### src/rtl/text_line_streamer.sv
// text_line_streamer
//   Streams one fixed-length text line per request. A line index selects a
//   word range [tbl_start, tbl_end] from an external line table; the words
//   are fetched from an external character memory, unpacked most-significant
//   byte first, and sent over a valid/ready character stream. Lines shorter
//   than LINE_LEN are filled with PAD_CHAR, longer lines are cut at LINE_LEN,
//   and a reversed range raises err and sends a full pad line.
//
// Ports
//   clk, rst            clock, asynchronous active-high reset
//   start, line_sel     request pulse and line index (taken only when idle)
//   busy, err           request in progress / sticky range error
//   tbl_line            registered line-table index
//   tbl_start, tbl_end  word range from the table, one cycle after tbl_line
//   mem_addr            registered character-memory word address
//   mem_data            memory word, one cycle after mem_addr
//   char_data/valid/ready/last  character stream, last on the LINE_LEN-th char
module text_line_streamer #(
  parameter int         ADDR_W     = 8,
  parameter int         WORD_BYTES = 2,
  parameter int         LINE_W     = 8,
  parameter int         LINE_LEN   = 16,
  parameter logic [7:0] PAD_CHAR   = 8'h20
) (
  input  logic                    clk,
  input  logic                    rst,
  input  logic                    start,
  input  logic [LINE_W-1:0]       line_sel,
  output logic                    busy,
  output logic                    err,
  output logic [LINE_W-1:0]       tbl_line,
  input  logic [ADDR_W-1:0]       tbl_start,
  input  logic [ADDR_W-1:0]       tbl_end,
  output logic [ADDR_W-1:0]       mem_addr,
  input  logic [8*WORD_BYTES-1:0] mem_data,
  output logic [7:0]              char_data,
  output logic                    char_valid,
  input  logic                    char_ready,
  output logic                    char_last
);

  localparam int DW   = 8*WORD_BYTES;
  localparam int BI_W = (WORD_BYTES > 1) ? $clog2(WORD_BYTES) : 1;
  localparam logic [7:0]      LAST_IDX  = 8'(LINE_LEN - 1);
  localparam logic [BI_W-1:0] LAST_BYTE = BI_W'(WORD_BYTES - 1);

  typedef enum logic [2:0] {IDLE, TBL, RANGE, FETCH, EMIT, PAD} state_t;

  state_t            state;
  logic [ADDR_W-1:0] end_q;
  logic [DW-1:0]     sreg;      // remaining bytes of the current word, next at top
  logic [BI_W-1:0]   byte_idx;
  logic [7:0]        cnt;       // characters already handed over
  logic              fetch_ph;  // 0: memory read in flight, 1: capture word
  logic              xfer;
  logic [7:0]        cnt_nxt;

  assign xfer    = char_valid & char_ready;
  assign cnt_nxt = cnt + 8'd1;

  always_ff @(posedge clk or posedge rst) begin
    if (rst) begin
      state      <= IDLE;
      busy       <= 1'b0;
      err        <= 1'b0;
      tbl_line   <= '0;
      mem_addr   <= '0;
      char_data  <= PAD_CHAR;
      char_valid <= 1'b0;
      char_last  <= 1'b0;
      end_q      <= '0;
      sreg       <= '0;
      byte_idx   <= '0;
      cnt        <= '0;
      fetch_ph   <= 1'b0;
    end else begin
      case (state)
        IDLE: begin
          if (start) begin
            tbl_line <= line_sel;
            busy     <= 1'b1;
            err      <= 1'b0;
            cnt      <= '0;
            state    <= TBL;
          end
        end
        TBL: state <= RANGE;
        RANGE: begin
          end_q <= tbl_end;
          if (tbl_start > tbl_end) begin
            // Reversed range: keep framing by sending a full pad line.
            err        <= 1'b1;
            char_data  <= PAD_CHAR;
            char_valid <= 1'b1;
            char_last  <= (LAST_IDX == 8'd0);
            state      <= PAD;
          end else begin
            mem_addr <= tbl_start;
            fetch_ph <= 1'b0;
            state    <= FETCH;
          end
        end
        FETCH: begin
          if (!fetch_ph) begin
            fetch_ph <= 1'b1;
          end else begin
            char_data  <= mem_data[DW-1 -: 8];
            sreg       <= mem_data << 8;
            byte_idx   <= '0;
            char_valid <= 1'b1;
            char_last  <= (cnt == LAST_IDX);
            state      <= EMIT;
          end
        end
        EMIT: begin
          if (xfer) begin
            cnt <= cnt_nxt;
            if (char_last) begin
              // Line complete; any bytes left in sreg are dropped.
              busy       <= 1'b0;
              char_valid <= 1'b0;
              char_last  <= 1'b0;
              state      <= IDLE;
            end else if (byte_idx == LAST_BYTE) begin
              if (mem_addr == end_q) begin
                char_data <= PAD_CHAR;
                char_last <= (cnt_nxt == LAST_IDX);
                state     <= PAD;
              end else begin
                char_valid <= 1'b0;
                mem_addr   <= mem_addr + ADDR_W'(1);
                fetch_ph   <= 1'b0;
                state      <= FETCH;
              end
            end else begin
              char_data <= sreg[DW-1 -: 8];
              sreg      <= sreg << 8;
              byte_idx  <= byte_idx + BI_W'(1);
              char_last <= (cnt_nxt == LAST_IDX);
            end
          end
        end
        PAD: begin
          if (xfer) begin
            cnt <= cnt_nxt;
            if (char_last) begin
              busy       <= 1'b0;
              char_valid <= 1'b0;
              char_last  <= 1'b0;
              state      <= IDLE;
            end else begin
              char_last <= (cnt_nxt == LAST_IDX);
            end
          end
        end
        default: state <= IDLE;
      endcase
    end
  end

endmodule
### config.mk
export PLATFORM = asap7
export DESIGN_NAME = text_line_streamer
export DESIGN_NICKNAME = d
export VERILOG_FILES = /design/src/rtl/text_line_streamer.sv
export SDC_FILE = /design/constraint.sdc
export NUM_CORES = 1
export LEC_CHECK = 0
export ABC_AREA = 1
export BUFFER_PORTS_ARGS = -buffer_cell BUFx3_ASAP7_75t_R
export CORE_MARGIN = 1
export CORE_UTILIZATION = 23
export CORNER = WC
export DETAILED_ROUTE_END_ITERATION = 10
export HOLD_SLACK_MARGIN = 6.0
export PLACE_DENSITY_LB_ADDON = 0.08
export SYNTH_ARGS = -nofsm -noshare
export SYNTH_HDL_FRONTEND = slang
export SYNTH_SLANG_ARGS = --single-unit
### constraint.sdc
# times in ps, capacitances in fF
create_clock -name clk -period 1175 [get_ports clk]
set_input_delay 235 -clock clk [delete_from_list [all_inputs] [get_ports clk]]
set_output_delay 235 -clock clk [all_outputs]
set_load 2 [all_outputs]
* Yosys cells after proc, flatten, opt, wreduce, memory -nomap -nowiden *
Index checks and enable logic that the tools add are counted.

word-level totals
  register bits after elaboration = 65
  input bits = 44
  output and inout bits = 28

cells by class
  magnitude comparators = 1
  reduce and logical (&&, ||, !) cells = 20
  bitwise gates (word level) = 1
  muxes and demuxes = 62
  add/sub/neg operators = 3
  equality and inequality tests = 24

operator list
  operator                                       number
  two-way mux 8 bit                              13
  two-way mux 16 bit                             4
  one-hot mux 16 bit (2 select lines)            1
  one-hot mux 8 bit (2 select lines)             2
  two-way mux 3 bit                              9
  two-way mux 1 bit                              25
  one-hot mux 8 bit (3 select lines)             1
  AND reduction 6 bit                            4
  != test 2 bit, second input constant           11
  one-hot mux 3 bit (6 select lines)             1
  adder 8 x 1 -> 8 bit, second input constant    2
  == test 8 x 4 -> 1 bit, second input constant  2
  AND reduction 5 bit                            2
  != test 3 bit, second input constant           3
  == test 8 bit                                  1
  greater-than comparator 8 bit                  1
  one-hot mux 1 bit (4 select lines)             2
  AND reduction 4 bit                            2
  AND reduction 8 bit                            1
  nonzero test 2 bit                             4
  == test 3 x 2 -> 1 bit, second input constant  2
  == test 3 bit, second input constant           2
  one-hot mux 1 bit (2 select lines)             3
  AND reduction 3 bit                            2
  other kinds (10)                               11

* Depth between registers and ports, before layout *
Gate-level depths: netlist of run 1.

  depth in word-level cells = 7
  depth in mapped cells = 12

* Least setup slack after synthesis of run 1 *
OpenSTA, ideal clock, no wires.

  kind = input-to-reg
  start point = input port tbl_start[6]
  end point = register fetch_ph
  arrival time = 554.7 ps
  cell stages on the path = 7
  required time = 1140.1 ps
  path slack = 585.4 ps
  library setup time = 34.9 ps
  buffers on the path = 0
  path through = XNOR2x2 NAND2x1 NOR2x1 NAND3x1 NAND3x1 NAND3x1 AND2x2

on the way
  cells in the longest elaborated chain, start to end = 3

ends and longest elaborated chain
  item                                  line  source
  start: declaration                    32    input logic [ADDR_W-1:0] tbl_start,
  greater-than comparator 8 bit         90    if (tbl_start > tbl_end) begin
  != test 2 bit (no source line)        -
  AND reduction 6 bit (no source line)  -
  end signal: assignment                99    fetch_ph <= 1'b0;
  end signal: assignment                105   fetch_ph <= 1'b1;
  end signal: assignment                132   fetch_ph <= 1'b0;
  end: declaration                      54    logic fetch_ph;

Every way passes these cells.
A chain may end at the register's enable or synchronous reset.

* Worst setup path after layout of run 1 *
  start point = register state[2]
  end point = register fetch_ph

on the way
  cells in the longest elaborated chain, start to end = 3
  elaborated cells between the ends (all ways) = 11
  classes of those cells = eq/ne: 8; mux: 1; reduce/logical: 2

ends and longest elaborated chain
  item                                                                  line  source
  start: declaration                                                    49    state_t state;
  start signal: assignment                                              63    state <= IDLE;
  start signal: assignment                                              84    state <= TBL;
  start signal: assignment                                              87    TBL: state <= RANGE;
  == test 3 bit or == test 3 x 2 -> 1 bit (tied branches)               77    case (state)
  != test 2 bit (no source line) or nonzero test 3 bit (tied branches)  -
  AND reduction 6 bit (no source line)                                  -
  end signal: assignment                                                75    fetch_ph <= 1'b0;
  end signal: assignment                                                99
  end signal: assignment                                                105

Parallel ways exist; a longest one is shown, timed or not.

==> results of run 1 <==
layer usage:
metal  vias up  part of all wire, %
M1        1582                    -
M2        2302                   42
M3         139                   48
M5           0                  4.2
M6           0                    0
M4          55                  5.8
M7           -                    0
Yosys cell counts (all sizes together), types with 3 or more instances:
cell type	count	area share, %
AND3	13	2.0
NOR2	51	8.1
XNOR2	5	1.4
DFFASRHQN	57	38
NOR3	3	0.84
BUF	14	2.4
INV	72	5.9
AND2	14	2.3
AO21	41	6.3
AOI21	21	4.3
AO32	3	0.61
NAND2	44	6.9
OAI21	51	10
NAND3	6	1.7
XOR2	20	5.6
OAI22	3	0.76
OA21	12	2.1
layout make-up:
class | instances | area share [%]
Clock buffer | 14 | 2.50
Clock inverter | 1 | 0.104
Inverter | 72 | 4.87
Multi-Input combinational cell | 291 | 44.2
Sequential cell | 57 | 30.9
Tap cell | 116 | 4.83
Tie cell | 57 | 3.56
Timing Repair Buffer | 73 | 9.08
sequential cells by signal, summed over array words and instances (netlist names):
name and cells:
tbl_line 8, char_valid 1, state 3, mem_addr 8, end_q 8, busy 1
char_data 8, err 1, char_last 1, fetch_ph 1, sreg 8, byte_idx 1
cnt 8
worst register-to-register path: stages, from the launching register on:
cell and delay [ps]:
DFFASRHQNx1 145, INVx6 29, NAND2x2 30, NOR2x2 89, INVx1 78, AO21x1 48
INVx1 17, AOI21x1 19, NAND3x1 97, AND2x2 56
how the worst max path moves through the flow:
stage	end	slack, ps	cells after the start
2_1_floorplan	fetch_ph	585	7
4_1_cts	fetch_ph	524	9
5_1_grt	fetch_ph	502	9
6_report	fetch_ph	538	9
3_5_place_dp	char_data[0]	497	8
3_3_place_gp	char_data[2]	501	8
where the power goes:
part           total (W)  leakage [nW]  internal [W]  switching [W]
clock network  0.0000384          31.9     0.0000216      0.0000167
registers      0.0000283           123     0.0000281              0
logic          0.0000106           701    0.00000420     0.00000575
total          0.0000773           855     0.0000540      0.0000225
stage by stage:
step | util [%] | power, W | cell area, um^2 | instances
finish | 28.5 | 0.0000773 | 70.0 | 681
global route | 28.5 | 0.0000808 | 70.0 | 681
CTS | 28.5 | 0.0000786 | 70.0 | 681
detailed placement | 27.7 | 0.0000398 | 68.2 | 666
global placement | 27.7 | 0.0000398 | 68.2 | 666
floorplan | - | 0.0000357 | 59.8 | 491
cells in the final DEF, fill, tap and decap left out, drive strengths merged:
cell type  instances
XOR2              20
XNOR2              5
NAND2             44
OR3                1
OR2                1
AO21              41
OA21              12
OA211              1
AO32               3
DFFASRHQN         57
BUF               87
OAI21             51
AOI21             21
INV               73
AND4               1
TIEHI             57
AND3              13
OAI22              3
NOR3               3
AND2              14
NAND3              6
NOR2              51
cells by family (layout without fill, tap and decap cells):
group	after synthesis	in the layout	share of synthesized area, %
compound gates	132	132	24.6
buf+inv	86	160	8.31
xor+xnor	25	25	6.99
flops	57	57	37.7
other cells	1	57	0.0763
simple gates	134	134	22.3
==> results.toml, run 1 <==
[clock_tree]
cts_resized = 0
clk_latency_ps = 93
hold_buffers = 0
h-tree-depth = 3
clk_pin_slew_worst_paths_ps = 31
cts_buffer_depth = 2
cts_tree = "built"
cts_sinks = 57
cts_setup_buffers = 0
numCtsBuffers = 9
cts_root_buffer = "BUFx4"

[grt]
grt_pass1_wl_um = 2050
m3_usage_pct = 10.0
grt_overflow = 0
grt_usage_pct = 5.19
grt_max_degree = 32
grt_util_m2_pct = 11.6
top_usage_layer = "M2"
grt_pass1_vias = 3935
grt.m4_usage_pct = 1.76

[pwr]
peakVddDrop_mv = 0.410
p_leak_nw = 855
powerDensity_nw_per_um2 = 1100

[floorplan]
die_x_um = 17.8
design.core.area_um2 = 246
die_h_um = 17.8
die_area_um2 = 317
initial_core_util_pct = 23.3
rows = 58
io_pins = 72

[sta]
hold_viol = 0
rsz0062_at_grt = "no"
setup_violations = 0
drv_slew = 0
max_slew_margin_pct = 30.2
fin_ws_ps = 538
fin_worst_skew_ps = 6.52
fin_crit_ps = 637
whs_ps = 93.3
period_share_pct = 54.2
setup_tns_ps = 0
fmax_mhz = 1570
tightest_slew_ps = 223

[yosys]
synth_area_per_cell_um2 = 0.132
synth_cells = 435
yosys_warnings = 1
ys_types = 33
async_reset_ff_share_pct = 100
netlist_area_um2 = 57.4
ys_ff_latch = 57
ys_seq_area_share_pct = 37.7
ys.flop_type = "DFFASRHQNx1"

[routing]
drtPass1Iterations = 3
first_iter_violations = 52
viasPerCell = 5.99
final_antenna_net_count = 0
wl_m4_um = 75
drt-m2-wl_um = 550
wl_per_cell_um = 1.91
routed_wl_um = 1300
drc = 0
wl_m3_um = 619
num_vias = 4078

[worst_setup_path]
worstReg2RegStart = "state[2]"
path_cells = "INVx6 > NAND2x2 > NOR2x2 > INVx1 > AO21x1 > INVx1 > AOI21x1 > NAND3x1 > AND2x2"
r2r_end = "fetch_ph"
cp-startpoint = "state[2]"
crit_arrival_ps = 699
worstSetupPathType = "reg2reg"
r2r_cells = 9
crit_slowest_cell = "DFFASRHQNx1"
start_kind = "flop"
r2r_slack_ps = 538
crit_top_cell = "INVx1"
path_max_fanout = 22
cp_top_family = "simple AND/OR/NAND/NOR gates"
end_kind = "flop"
crit_buf_inv = 3
cpPeakStageDelay_ps = 145
cp.required_ps = 1237

[outcome]
outcome = "completed"

[worst_hold_path]
hold_end = "cnt[3]"
whs_path_depth = 1
hp-start = "cnt[3]"
min_path_type = "reg2reg"

[placed_design]
numPortBuffers = 71
dpl.hpwl_um = 1000
gp_congestion = 0.511
place_ws_ps = 497

[finish]
finalNetCount = 605
drive_above_1_share_pct = 26.7
area_delta_synth_final_pct = 22.1
fillerInstances = 1211
antenna_cells = 0
seqCellArea_um2 = 21.6
multi_input_area_um2 = 30.9

[run]
drv_cap = 0
Note: power is estimated with default switching activity, not from simulation.
==> run 2, diff against run 1 <==
--- a/config.mk
+++ b/config.mk
@@ -5,7 +5,7 @@
 export SDC_FILE = /design/constraint.sdc
 export NUM_CORES = 1
 export LEC_CHECK = 0
-export ABC_AREA = 1
+export ABC_AREA = 0
 export BUFFER_PORTS_ARGS = -buffer_cell BUFx3_ASAP7_75t_R
 export CORE_MARGIN = 1
 export CORE_UTILIZATION = 23
==> constraint.sdc (replaced) <==
# times in ps, capacitances in fF
create_clock -name clk -period 510 [get_ports clk]
set_input_delay 102 -clock clk [delete_from_list [all_inputs] [get_ports clk]]
set_output_delay 102 -clock clk [all_outputs]
set_load 2 [all_outputs]
==> run 2 against run 1 <==
Fmax rose by 29%; first-iteration DRC count rose by 40%; hold slack got worse by 55 ps; total power rose to 9.1 times the previous value; core utilization rose by 0.77 points; critical endpoint is now char_data[0]; largest power group is now combinational logic; highest routed layer unchanged.
==> results.toml, run 2 <==
[grt]
grt_usage_pct = 5.66
grt_max_degree = 32
grt_util_m2_pct = 13.4
grt_overflow = 0
grt.m4_usage_pct = 2.50
grt_pass1_wl_um = 2020
grt_pass1_vias = 3660
top_usage_layer = "M2"
m3_usage_pct = 10.4

[finish]
antenna_cells = 0
fillerInstances = 1113
area_delta_synth_final_pct = 25.2
multi_input_area_um2 = 25.4
drive_above_1_share_pct = 38.7
final_cell_mix = "BUFx3, DFFASRHQNx1, TIEHIx1"
stdcell_area_um2 = 64.9
seqCellArea_um2 = 21.6
finalNetCount = 550
final_common_cell = "BUFx3"

[sta]
fmax_mhz = 2030
setup_violations = 0
fin_worst_skew_ps = 6.10
hold_viol = 0
tightest_slew_ps = 160
max_slew_margin_pct = 50.1
drv_slew = 0
rsz0062_at_grt = "no"
period_share_pct = 96.4
fin_crit_ps = 492
setup_tns_ps = 0

[yosys]
ys.flop_type = "DFFASRHQNx1"
yosysTopAreaCell = "DFFASRHQNx1"
async_reset_ff_share_pct = 100
synth_area_leaders = "DFFASRHQNx1, OA21x2, AO21x1"
synth_top_area_share_pct = 41.7
netlist_area_um2 = 51.8
ys_ff_latch = 57
synthTopCellsByCount = "DFFASRHQNx1, INVx1, OA21x2, AO21x1, NAND2x1"
synth_area_per_cell_um2 = 0.139
synth_cells = 372
yosysMostFrequentCell = "DFFASRHQNx1"
yosys_warnings = 1
ys_seq_area_share_pct = 41.7
ys_types = 40

[floorplan]
die_x_um = 17.0
initial_core_util_pct = 23.3
die_area_um2 = 289
io_pins = 72
die_h_um = 17.0
design.core.area_um2 = 222
rows = 55

[clock_tree]
h-tree-depth = 3
clk_pin_slew_worst_paths_ps = 32
clk_latency_ps = 91
cts_setup_buffers = 0
hold_buffers = 0
cts_resized = 0
numCtsBuffers = 9
cts_buffer_depth = 2
cts_sinks = 57
cts_root_buffer = "BUFx4"
cts_tree = "built"

[routing]
wl_per_cell_um = 2.09
final_antenna_net_count = 0
drc = 0
drtPass1Iterations = 3
routed_wl_um = 1300
first_iter_violations = 73
wl_m4_um = 97
viasPerCell = 6.37
wl_m3_um = 608
drt-m2-wl_um = 553
num_vias = 3953

[worst_setup_path]
worstSetupPathType = "reg2reg"
r2r_slack_ps = 18
cp.required_ps = 571
start_kind = "flop"
path_max_fanout = 9
crit_arrival_ps = 553
end_kind = "flop"

[placed_design]
numPortBuffers = 71
gp_congestion = 0.518
placed_area_um2 = 63.2
dpl.hpwl_um = 956

[worst_hold_path]
min_path_type = "in2async"

[pwr]
powerDensity_nw_per_um2 = 10800
peakVddDrop_mv = 2.15
p_leak_nw = 604

[run]
drv_cap = 0

[outcome]
outcome = "completed"
## run 2: changes by cell type in the layout (fill, tap and decap cells not counted), sizes merged, moves of 16 or more
cell	delta
AO32	+16
BUF	+17
NAND2	-17
XOR2	-20
OA21	+28
OAI21	-39
NOR2	-48
## run 2: final cells by class
| class | count | share of cell area, % |
|---|---|---|
| Clock inverter | 4 | 0.449 |
| Tap cell | 110 | 4.94 |
| Timing Repair Buffer | 92 | 12.2 |
| Inverter | 56 | 3.98 |
| Tie cell | 57 | 3.84 |
| Sequential cell | 57 | 33.3 |
| Clock buffer | 12 | 2.16 |
| Multi-Input combinational cell | 233 | 39.2 |
## run 2: kinds of logic (layout without fill, tap and decap cells)
logic type	after synthesis	after routing	share of synthesized area [%]
xor+xnor	16	16	5.15
compound gates	139	139	29.6
flops	57	57	41.7
other cells	1	57	0.0844
simple gates	78	78	14.3
buf+inv	81	164	9.17
## run 2: critical path: stages (launching register included)
cell and delay, ps:
DFFASRHQNx1 134, BUFx2 67, NAND2x2 28, OR2x2 59, AO21x2 58, BUFx3 49, AO21x1 32, OA21x2 31
## run 2: stage by stage
step / std cells / setup WS [ps] / util (%) / hold slack (ps) / total power [W]
finish: 621 / 18.1 / 29.2 / 38.1 / 0.000704
global route: 621 / 1.56 / 29.2 / 27.5 / 0.000739
CTS: 621 / 17.7 / 29.2 / 32.4 / 0.000712
detailed placement: 605 / 14.8 / 28.5 / 86.4 / 0.000627
global placement: 605 / 18.0 / 28.5 / 87.6 / 0.000629
floorplan: 428 / 43.6 / - / 80.9 / 0.000549
## run 2: worst paths after layout
kind | cells past startpoint | start | to
hold / removal | 2 | rst | tbl_line[1]
hold reg to reg | 1 | char_data[5] | char_data[5]
setup reg to reg | 7 | state[0] | char_data[0]
max in group asynchronous | 3 | rst | sreg[14]
min in group clk | 2 | mem_data[5] | sreg[13]
setup / recovery | 7 | state[0] | char_data[0]
## run 2: where the power goes
group          switching, W   total, W  internal [W]
clock network     0.0000406  0.0000822     0.0000415
registers         0.0000399   0.000222      0.000182
logic              0.000196   0.000400      0.000204
total              0.000276   0.000704      0.000427
## run 2: layer usage
metal / share of wire (%) / vias to the layer above
M7: 0 / -
M6: 0 / 0
M5: 2.9 / 0
M4: 7.5 / 39
M3: 47 / 177
M2: 43 / 2254
M1: - / 1483
